<file path="src/rtl/instruction_sequencer.sv">
// instruction_sequencer: fetches ROM words and presents each to the control unit until it retires; owns the PC.
// Define SEQ_STEP_EN to add single-step mode (step input, WAIT_STEP after each retirement).
module instruction_sequencer #(
  parameter int ADDR_W = 8,
  parameter int INSTR_W = 16,
  parameter int DATA_W = 16,
  parameter logic [ADDR_W-1:0] HALT_ADDR = 8'hFF
) (
  input  logic               clk,
  input  logic               reset,
  input  logic               run,
`ifdef SEQ_STEP_EN
  input  logic               step,
`endif
  output logic [ADDR_W-1:0]  prog_addr,
  input  logic [INSTR_W-1:0] prog_rdata,
  output logic [INSTR_W-1:0] instr,
  output logic               ctrl_hold,
  input  logic               done,
  input  logic               pc_in,
  input  logic               pc_out,
  input  logic [DATA_W-1:0]  bus_in,
  output logic [DATA_W-1:0]  bus_out,
  output logic               bus_out_en,
  output logic [ADDR_W-1:0]  pc,
  output logic               halted
);
  typedef enum logic [2:0] {IDLE, FETCH, LATCH, EXEC, HALTED, WAIT_STEP} state_t;
  state_t state_q, state_d;
  logic [ADDR_W-1:0] pc_q, pc_d;
  logic [INSTR_W-1:0] instr_q, instr_d;
  logic done_q;
  logic retire;
  logic unused_bus;
  assign unused_bus = ^bus_in[DATA_W-1:ADDR_W];
  // Falling edge of Done: a multi-cycle Done retires only once.
  assign retire = (state_q == EXEC) & done_q & ~done;
  assign ctrl_hold = (state_q != EXEC) | retire;
  assign prog_addr = pc_q;
  assign instr = instr_q;
  assign pc = pc_q;
  assign halted = state_q == HALTED;
  assign bus_out_en = pc_out & (state_q == EXEC);
  assign bus_out = bus_out_en ? {{(DATA_W-ADDR_W){1'b0}}, pc_q} : '0;
  always_comb begin
    state_d = state_q;
    pc_d = pc_q;
    instr_d = instr_q;
    case (state_q)
      IDLE: state_d = run ? FETCH : IDLE;
      FETCH: state_d = (pc_q == HALT_ADDR) ? HALTED : LATCH;
      LATCH: begin
        instr_d = prog_rdata;
        pc_d = pc_q + ADDR_W'(1);
        state_d = EXEC;
      end
      EXEC: begin
        pc_d = pc_in ? bus_in[ADDR_W-1:0] : pc_q;
`ifdef SEQ_STEP_EN
        state_d = retire ? WAIT_STEP : EXEC;
`else
        state_d = retire ? FETCH : EXEC;
`endif
      end
      HALTED: begin
        pc_d = run ? '0 : pc_q;
        state_d = run ? FETCH : HALTED;
      end
`ifdef SEQ_STEP_EN
      WAIT_STEP: state_d = step ? FETCH : WAIT_STEP;
`endif
      default: state_d = IDLE;
    endcase
  end
  always_ff @(posedge clk or posedge reset) begin
    if (reset) begin
      state_q <= IDLE;
      pc_q <= '0;
      instr_q <= '0;
      done_q <= 1'b0;
    end else begin
      state_q <= state_d;
      pc_q <= pc_d;
      instr_q <= instr_d;
      done_q <= done;
    end
  end
endmodule

</file>
<file path="config.mk">
export PLATFORM = ihp-sg13g2
export DESIGN_NAME = instruction_sequencer
export DESIGN_NICKNAME = d
export VERILOG_FILES = /design/src/rtl/instruction_sequencer.sv
export SDC_FILE = /design/constraint.sdc
export NUM_CORES = 1
export LEC_CHECK = 0
export CORE_MARGIN = 20
export CORE_UTILIZATION = 55
export DETAILED_ROUTE_END_ITERATION = 16
export DONT_BUFFER_PORTS = 1
export GPL_ROUTABILITY_DRIVEN = 0
export PLACE_DENSITY = 0.71
export SLEW_MARGIN = 10
export SYNTH_ARGS = -nofsm -noshare
export SYNTH_HDL_FRONTEND = slang
export SYNTH_SLANG_ARGS = --single-unit
</file>
<file path="constraint.sdc">
create_clock -name clk -period 1.16 [get_ports clk]
set_input_delay 0 -clock clk [delete_from_list [all_inputs] [get_ports clk]]
set_output_delay 0 -clock clk [all_outputs]
set_load 0.01 [all_outputs]
</file>
* After elaboration in Yosys (flattened, before gate mapping)
Cells that the tools add are included.
Storage, ports and cells: flip-flop bits (word level) 28, output and inout port bits 51, input bits 38
Cells by class: add/sub/neg operators 1, bitwise logic cells 5, eq/ne operators 8, multiplexer cells 9, reductions and logical operators 3
Operators with widths (count):
- 8-bit two-way mux | 3
- 8-bit case mux with 3 select lines | 1
- 3-bit case mux with 5 select lines | 1
- 8-bit by 1-bit adder with 8-bit output (second input constant) | 1
- 8-bit equality test (second input constant) | 1
- 3-bit by 2-bit equality test with 1-bit output (second input constant) | 2
- 3-bit two-way mux | 2
- 2-bit != test (second input constant) | 2
- 1-bit AND | 3
- 3-bit by 1-bit equality test with 1-bit output (second input constant) | 1
- 3-bit equality test (second input constant) | 1
- 3-bit logical NOT | 1
- 3-bit by 2-bit != test with 1-bit output (second input constant) | 1
- 3-bit AND reduction | 1
- 3-bit nonzero test | 1
- 2-bit two-way mux | 1
- 1-bit two-way mux | 1
- 1-bit NOT | 1
- 1-bit bitwise OR | 1

* Depth between registers and ports, before layout
Gate-level depths: netlist of run 1.
word-level depth 5, depth in mapped cells 6, depth with buffers taken out 5

* Worst setup path before layout of run 1
Ideal clock, no wire load.
path kind register to register, start register state_q[2], end register instr_q[0], in the netlist instr[0], path buffers 1, data required time 1.038 ns, cell stages (with the launch flop) 5, setup slack 0.239 ns, arrival 0.799 ns, cell sequence dfrbpq_1 nand2b_2 nor2_2 buf_8 mux2_1
On the way: word-level cells in the longest chain between the ends 1
RTL lines:
- start: declaration | line 29 | state_t state_q, state_d;
- start signal: assignment | line 82 | state_q <= state_d;
- 3-bit by 2-bit equality test with 1-bit output | line 49 | case (state_q)
- end signal: assignment | line 84 | instr_q <= instr_d;
- end: declaration | line 31 | logic [INSTR_W-1:0] instr_q, instr_d;
Every way passes these cells. A chain may end at the register's enable or synchronous reset.

* Worst setup path after layout of run 1
start register state_q[1], end register pc_q[5], in the netlist pc[5]
On the way: word-level cells in the longest chain between the ends 3, elaborated cells on any way between the ends 8, those cells by class eq/ne: 5; mux: 1; reduce/logical: 2
RTL lines:
- 3-bit by 2-bit equality test with 1-bit output or 3-bit equality test (tied branches) | line 49
- 2-bit != test (no line) or 3-bit nonzero test (tied branches)
- 3-bit AND reduction (no line)
- end signal: assignment | line 83 | pc_q <= pc_d;
- end: declaration | line 30 | logic [ADDR_W-1:0] pc_q, pc_d;
Parallel ways exist; a longest one is shown, timed or not.

==> impl_metrics.toml, run 1 <==
[run_status]
run_status = "complete, no violations"

[layout]
fin_nets = 236
area_growth_pct = 20.2
fillers = 185
drive_gt1_share_pct = 9.69
diodes = 0
instances_no_fill = 196

[logic_synthesis]
yosys.area.top_type = "dfrbpq_1"
synth.avg_cell_area_sq_um = 17.7
synth_most_common_cell = "dfrbpq_1"
synthTopCellsByCount = "dfrbpq_1 (28), buf_1 (16), mux2_1 (16)"
synth_area_sq_um = 2670
synth-seq-cells = 28
synth_ff_type = "dfrbpq_1"
ys_seq_area_share_pct = 51.3
yosys.cell_types.count = 24
ys_top_cells_by_area = "dfrbpq_1 (51%), mux2_1 (11%), o21ai_1 (5.1%)"
synth_cells = 151
synth_top_area_share_pct = 51.3
yosysWarnings = 1

[clocking]
cts_tree = "built"
h-tree-depth = 2
clk_latency_ps = 210
path_clk_slew_ps = 80
cts-root-buf = "buf_2"
cts_inserted_buffers = 5
clock_path_buffers = 2
cts_sinks = 28

[routing]
vias = 1229
wl_per_cell_microns = 30.8
firstDrtPassIters = 4
drc = 0
dr.first_iter.drc_count = 40
drtAntennaViolNets = 0
wl_microns = 6040
metal2_length_microns = 3190
wl_metal3_microns = 2720
route.metal4.wl_microns = 124
via_per_inst = 6.27

[floorplanning]
core_sq_um = 4440
die_x_microns = 110
row_count = 17
die_y_microns = 110
pin_count = 89
die-area_sq_um = 12000
initial_core_util_pct = 60.2
tap_cells = 0

[setup_path]
r2r_cells = 7
path_buf_inv = 2
crit_family = "buffers and inverters"
path_cells = "buf_1 -> nand3b_1 -> a21oi_2 -> nor2_2 -> buf_4 -> o21ai_1 -> o21ai_1"
cpMostUsedCell = "o21ai_1"
end_kind = "flip-flop"
cp_slowest_cell = "dfrbpq_2"
crit_arrival_ps = 1180
worstReg2RegEnd = "pc[5]$_DFFE_PP0P_"
r2r_setup_slack_ps = 70
critPathLaunchType = "flip-flop"
rr_startpoint = "state_q[1]$_DFF_PP0_"
cp_max_fo = 8
crit_required_ps = 1250
critPathKind = "reg -> reg"
max_stage_delay_ps = 220

[pwr]
p_per_area_nw_per_um2 = 1230
ir_worst_vdd_mv = 8.80
leakagePower_nw = 103

[timing]
setup_viol = 0
tightest_slew_ps = 226
drv_fanout = 0
fmax_mhz = 916
maxSlewViolCount = 0
skew_ps = 5.83
finalWorstPathRequiredPeriod_ps = 1090
relSlewSlack_pct = 91.0
timing.final.crit_share_pct = 94.1
hold_viol = 0
holdWs_ps = 37.7

[global_route]
grt_pass1_vias = 1228
grt_max_degree = 9
antenna_found_initial = 0
grt_pass1_wl_microns = 9140
grt_overflow_total = 0
track_usage_pct = 6.98

[placement]
io_buffers = 0
placed_cells = 158
dp_hpwl_microns = 4470

[flow_run]
drv_cap = 0

[min_path]
hp-class = "in -> reg"
hold_end = "state_q[1]$_DFF_PP0_"
min_from = "done"
hold_depth = 3
==> worst reg2reg max path: stages (launching register included) <==
cell and delay, ps:
dfrbpq_2 220, buf_1 110, nand3b_1 100, a21oi_2 90, nor2_2 150, buf_4 170, o21ai_1 80, o21ai_1 50
==> worst max path at each step <==
stage	to	start	slack, ps	cells past startpoint
6_report	pc[5]$_DFFE_PP0P_	state_q[1]$_DFF_PP0_	70	7
5_1_grt	pc[5]$_DFFE_PP0P_	state_q[1]$_DFF_PP0_	-4	7
4_1_cts	bus_out[5]	state_q[1]$_DFF_PP0_	20	5
3_5_place_dp	instr[14]$_DFFE_PP0P_	state_q[2]$_DFF_PP0_	90	5
3_3_place_gp	instr[8]$_DFFE_PP0P_	state_q[2]$_DFF_PP0_	140	5
2_1_floorplan	instr[0]$_DFFE_PP0P_	state_q[2]$_DFF_PP0_	240	4
==> routing by layer <==
layer   part of all wire, %  track usage (%)  vias up
Metal4                  2.1                0        0
Metal5                    0                0        -
Metal1                    -                -      612
Metal3                   45             10.9       23
Metal2                   53             17.9      594
==> report_power, final <==
| part | internal [mW] | total, mW | switching (mW) |
|---|---|---|---|
| clock network | 0.0869 | 0.273 | 0.186 |
| logic | 0.687 | 1.45 | 0.765 |
| registers | 1.93 | 2.22 | 0.294 |
==> per-stage QoR <==
step / setup slack (ps) / TNS (ps) / util (%) / area (sq um) / total power, mW
finish: 68.3 / 0 / 72.4 / 3220 / 3.95
global route: -4.33 / -7.38 / 72.4 / 3220 / 4.17
CTS: 16.5 / 0 / 71.1 / 3160 / 3.87
detailed placement: 89.8 / 0 / 60.3 / 2680 / 3.55
global placement: 137 / 0 / 60.3 / 2680 / 3.48
floorplan: 239 / 0 / - / 2730 / 3.29
==> cell families (layout without fill, tap and decap cells) <==
logic type / count (synthesis) / after routing / synth area share [%]
AND/OR/NAND/NOR: 48 / 48 / 16.6
AO/OA/AOI/OAI: 31 / 31 / 11.4
flip-flops: 28 / 28 / 51.3
buffers and inverters: 27 / 65 / 9.63
multiplexers: 16 / 16 / 10.9
other: 1 / 8 / 0.271
==> cells in the final DEF, fill, tap and decap left out, types with 2 or more instances in the layout <==
cell type      count
mux2_1            16
a22oi_1            7
nand3b_1           3
a21oi_1            7
tielo              8
nor2_2             3
nand2b_1           2
dfrbpq_1          25
nand2_1            2
dlygate4sd3_1     26
nand3_1            2
nor2b_1            5
nor3_1             5
buf_4              2
nor2_1            11
buf_1             23
inv_1              6
o21ai_1           15
buf_2              7
and2_1            11
dfrbpq_2           3
==> cell type report <==
type	count	area [sq um]	share of cell area, %
multi-input combinational	95	1040	32.3
clock buffer	5	45.4	1.41
inverter	6	32.7	1.02
tie	8	58.1	1.81
timing repair buffer	54	662	20.6
sequential	28	1380	42.8
==> repair_timing <==
item | in CTS | in global routing
hold buffers | 26 | 0
resized for setup | 4 | 2
pin swaps | 0 | 1
endpoints found under the hold margin | 27 | 0
setup buffers | 0 | 7
setup endpoints to repair | 8 | 13
==> registers in the layout, indices dropped and copies added (netlist names) <==
signal / flops
instr: 16
pc: 8
state_q: 3
done_q: 1
Note: power is estimated with default switching activity, not from simulation.
==> inputs of run 2 (changes only) <==
--- a/config.mk
+++ b/config.mk
@@ -13,3 +13,3 @@
 export PLACE_DENSITY = 0.71
-export SLEW_MARGIN = 10
+export SLEW_MARGIN = 30
 export SYNTH_ARGS = -nofsm -noshare
--- a/constraint.sdc
+++ b/constraint.sdc
@@ -3,2 +3,2 @@
 set_output_delay 0 -clock clk [all_outputs]
-set_load 0.01 [all_outputs]
+set_load 0.02 [all_outputs]
==> run 2 against run 1 <==
Compared with the run above: setup slack better by 38 ps; wire length fell by 5.6%; power rose by 4.8%; clock power down 4%; design area rose by 0.40%.
==> impl_metrics.toml, run 2 (same netlist as run 1, synthesis figures left out) <==
[run_status]
run_status = "complete, no violations"

[setup_path]
r2r_setup_slack_ps = 140
critPathLaunchType = "flip-flop"
critPathKind = "reg -> out"
worstReg2RegEnd = "pc[3]$_DFFE_PP0P_"
rr_startpoint = "state_q[1]$_DFF_PP0_"
end_kind = "output port"
crit_required_ps = 1160
crit_arrival_ps = 1050
r2r_cells = 7
cp_max_fo = 8

[layout]
largest_reg_flops = 16
diodes = 0
layout_commonest_cell = "dlygate4sd3_1"
mostFrequentLayoutCells = "dlygate4sd3_1 (26), dfrbpq_1 (25), buf_1 (23), mux2_1 (16), o21ai_1 (15)"
fillers = 181
ff_latch_area_sq_um = 1380
drive_gt1_share_pct = 13.3
fin_nets = 236
post-route-util_pct = 72.7
area_growth_pct = 20.7
multi_input_area_sq_um = 1050

[min_path]
hold_depth = 3
min_from = "done"
hold_end = "state_q[1]$_DFF_PP0_"
hp-class = "in -> reg"

[clocking]
path_clk_slew_ps = 70
clock_path_buffers = 2
h-tree-depth = 2
cts_sinks = 28
cts_inserted_buffers = 5
clk_latency_ps = 200
cts_tree = "built"
cts-root-buf = "buf_2"

[global_route]
grt_overflow_total = 0
grt_pass1_vias = 1217
antenna_found_initial = 0
track_usage_pct = 6.60
grt_max_degree = 9
grt_pass1_wl_microns = 8700

[floorplanning]
die-area_sq_um = 12000
die_y_microns = 110
row_count = 17
core_sq_um = 4440
die_x_microns = 110
tap_cells = 0
initial_core_util_pct = 60.2
pin_count = 89

[timing]
setup_viol = 0
drv_fanout = 0
relSlewSlack_pct = 89.1
timing.final.crit_share_pct = 90.8
skew_ps = 1.91
maxSlewViolCount = 0
finalWorstPathRequiredPeriod_ps = 1050
fmax_mhz = 949
setup_slack_ps = 106
setup_tns_ps = 0
hold_viol = 0
tightest_slew_ps = 274

[placement]
io_buffers = 0
pre_cts_slack_ps = 107
dp_hpwl_microns = 4370

[routing]
vias = 1163
wl_microns = 5700
wl_per_cell_microns = 29.1
drtAntennaViolNets = 0
dr.first_iter.drc_count = 65
via_per_inst = 5.93
drc = 0
firstDrtPassIters = 4

[pwr]
ir_worst_vdd_mv = 8.44
power_mw = 4.14
p_per_area_nw_per_um2 = 1280
leakagePower_nw = 103

[flow_run]
drv_cap = 0
## run 2: cell types whose count changed in the layout (fill, tap and decap cells not counted)
cell / delta
and2_2: +7
and2_1: -7
## run 2: final cells by class
cell class / count / share of cell area, %
multi-input combinational: 95 / 32.6
sequential: 28 / 42.7
timing repair buffer: 54 / 20.5
tie: 8 / 1.80
inverter: 6 / 1.01
clock buffer: 5 / 1.41
## run 2: worst max path at each step
stage,start,end,cells after the start,slack [ps]
5_1_grt,state_q[1]$_DFF_PP0_,bus_out[4],5,-2
3_3_place_gp,state_q[2]$_DFF_PP0_,instr[12]$_DFFE_PP0P_,5,140
4_1_cts,state_q[1]$_DFF_PP0_,bus_out[5],5,-9
6_report,state_q[0]$_DFF_PP0_,bus_out[0],5,110
2_1_floorplan,state_q[1]$_DFF_PP0_,pc[0]$_DFFE_PP0P_,5,220
3_5_place_dp,state_q[2]$_DFF_PP0_,instr[14]$_DFFE_PP0P_,5,110
## run 2: layer usage
metal	share of wire, %	wire, microns	track usage (%)	up-vias
Metal2	53	3010	16.6	536
Metal3	47	2650	10.5	18
Metal5	0	0	0	-
Metal1	-	-	-	609
Metal4	0.72	41	0.0395	0
## run 2: timing repair
item / 4_1_cts / 5_1_grt
gates resized for setup: 6 / 6
setup buffers: 0 / 6
hold buffers: 26 / 0
pin swaps: 0 / 1
setup endpoints to repair: 8 / 8
endpoints found under the hold margin: 27 / 0
## run 2: per-stage QoR
stage / cells / cell area (sq um) / hold WS, ps
6_report: 196 / 3230 / 44.7
5_1_grt: 196 / 3230 / 40.2
4_1_cts: 190 / 3170 / 37.5
3_5_place_dp: 159 / 2690 / 33.1
3_3_place_gp: 159 / 2690 / 33.1
2_1_floorplan: 158 / 2730 / 32.2
## run 2: worst max-delay path, cell delays in order (launching register included)
cell and delay [ps]:
dfrbpq_2 240, buf_1 110, and2_2 130, and2_1 110, buf_4 120, and2_2 140
## run 2: report_power, final
part / internal (mW) / switching [mW] / total [mW]
logic: 0.699 / 0.867 / 1.57
clock network: 0.0867 / 0.177 / 0.263
registers: 1.93 / 0.378 / 2.31
total: 2.72 / 1.42 / 4.14
==> inputs of run 3 (changes only) <==
CORE_MARGIN = not set   (was 20)
==> run 3 against run 2 <==
Compared with the run above: combinational power fell by 7%; first-iteration DRC count fell by 23%; critical path depth did not move; setup slack got worse by 33 ps; design area fell by 2.0%; highest routed layer unchanged; power fell by 1.8%.
==> impl_metrics.toml, run 3 (same netlist as run 1, synthesis figures left out) <==
[run_status]
run_status = "complete, no violations"

[routing]
dr.first_iter.drc_count = 50
wl_metal3_microns = 2350
wl_microns = 5420
firstDrtPassIters = 4
drtAntennaViolNets = 0
wl_per_cell_microns = 28.4
metal2_length_microns = 2930
drc = 0
vias = 1187
route.metal4.wl_microns = 144
via_per_inst = 6.21

[timing]
fmax_mhz = 921
setup_viol = 0
tightest_slew_ps = 266
maxSlewViolCount = 0
rsz0062_at_grt = "false"
hold_viol = 0
relSlewSlack_pct = 89.4
finalWorstPathRequiredPeriod_ps = 1090
skew_ps = 2.75
drv_fanout = 0
setup_tns_ps = 0
timing.final.crit_share_pct = 93.6

[pwr]
p_sw_share_pct = 34.8
ir_worst_vdd_mv = 8.05
leakagePower_nw = 120
p_seq_share_pct = 57.3
p_switching_mw = 1.41
clkPwrFrac_pct = 6.6
p_per_area_nw_per_um2 = 1280
power_frac_comb_pct = 36.0
intPower_mw = 2.65

[clocking]
cts_inserted_buffers = 5
clk_latency_ps = 200
cts-root-buf = "buf_2"
clock_path_buffers = 2
cts_sinks = 28
path_clk_slew_ps = 70
h-tree-depth = 2
cts_tree = "built"

[min_path]
hold_depth = 3
hp-class = "in -> reg"
hold_end = "state_q[1]$_DFF_PP0_"
min_from = "done"

[setup_path]
rr_startpoint = "state_q[1]$_DFF_PP0_"
crit_required_ps = 1160
critPathKind = "reg -> out"
end_kind = "output port"
critPathLaunchType = "flip-flop"
worstReg2RegEnd = "instr[14]$_DFFE_PP0P_"
crit_arrival_ps = 1090
r2r_cells = 5
r2r_setup_slack_ps = 100
cp_max_fo = 6

[layout]
diodes = 0
area_growth_pct = 18.2
fin_nets = 231
mostFrequentLayoutCells = "dfrbpq_1 (26), dlygate4sd3_1 (26), buf_1 (20), mux2_1 (16), o21ai_1 (15)"
largest_reg_flops = 16
drive_gt1_share_pct = 11.0
instances_no_fill = 191

[floorplanning]
pin_count = 89
die_x_microns = 105
die_y_microns = 105
core_sq_um = 4700
die-area_sq_um = 11000
row_count = 18
tap_cells = 0
initial_core_util_pct = 56.9

[global_route]
grt_max_degree = 9
grt_pass1_wl_microns = 8350
grt_use_metal3_pct = 10.8
grt_use_metal2_pct = 18.5
track_usage_pct = 7.08
grt_pass1_vias = 1233
grt_overflow_total = 0
busiest_layer = "Metal2"
antenna_found_initial = 0
grt_use_metal4_pct = 0.135

[placement]
io_buffers = 0
dp_hpwl_microns = 4100
placed_cells = 159

[flow_run]
drv_cap = 0
[run 3: cell types whose count changed in the layout (fill, tap and decap cells not counted)]
cell      delta
buf_1        -3
and2_1       +2
and2_2       -2
buf_4        -1
buf_8        -1
dfrbpq_1     +1
dfrbpq_2     -1
[run 3: layout make-up]
| type | instances | area (sq um) |
|---|---|---|
| Fill cell | 220 | 1540 |
| Clock buffer | 5 | 45.4 |
| Inverter | 6 | 32.7 |
| Tie cell | 8 | 58.1 |
| Sequential cell | 28 | 1380 |
| Timing Repair Buffer | 49 | 602 |
| Multi-Input combinational cell | 95 | 1050 |
[run 3: stage by stage]
step	power [mW]	hold WS, ps	setup slack [ps]	util, %	area, sq um
after detailed placement	3.72	32.9	105	56.8	2670
after floorplan	3.53	32.2	220	-	2730
after CTS	4.07	28.1	39.1	67.2	3160
after global routing	4.29	37.7	3.77	67.2	3160
after global placement	3.68	32.8	144	56.8	2670
final	4.06	38.6	73.7	67.2	3160
[run 3: worst max-delay path by stage]
stage	startpoint	end	slack [ps]	depth (start not counted)
after floorplan	state_q[1]$_DFF_PP0_	pc[0]$_DFFE_PP0P_	220	5
after global placement	state_q[1]$_DFF_PP0_	instr[0]$_DFFE_PP0P_	140	5
after detailed placement	state_q[1]$_DFF_PP0_	instr[10]$_DFFE_PP0P_	100	5
after CTS	state_q[1]$_DFF_PP0_	bus_out[5]	40	5
after global routing	state_q[1]$_DFF_PP0_	bus_out[3]	4	5
final	state_q[1]$_DFF_PP0_	bus_out[5]	70	5
[run 3: layer usage]
metal   vias up  share of wire, %
Metal5        -                 0
Metal4        0               2.7
Metal3       43                43
Metal2      548                54
Metal1      596                 -
[run 3: power groups by stage]
stage,registers (mW),clock network [mW],logic [mW]
floorplan,2.38,0,1.15
global placement,2.34,0,1.33
detailed placement,2.36,0,1.36
CTS,2.33,0.278,1.46
global route,2.37,0.308,1.61
finish,2.33,0.268,1.46
[run 3: timing repair]
action,CTS,global route
setup endpoints to repair,4,12
endpoints found under the hold margin,27,0
setup buffers,1,0
hold buffers,26,0
resized for setup,6,2
[run 3: critical path, stage by stage, from the launching register on]
cell      delay, ps
dfrbpq_2        220
nor2b_1         130
and2_2          140
and2_2          140
buf_1           110
and2_2          150
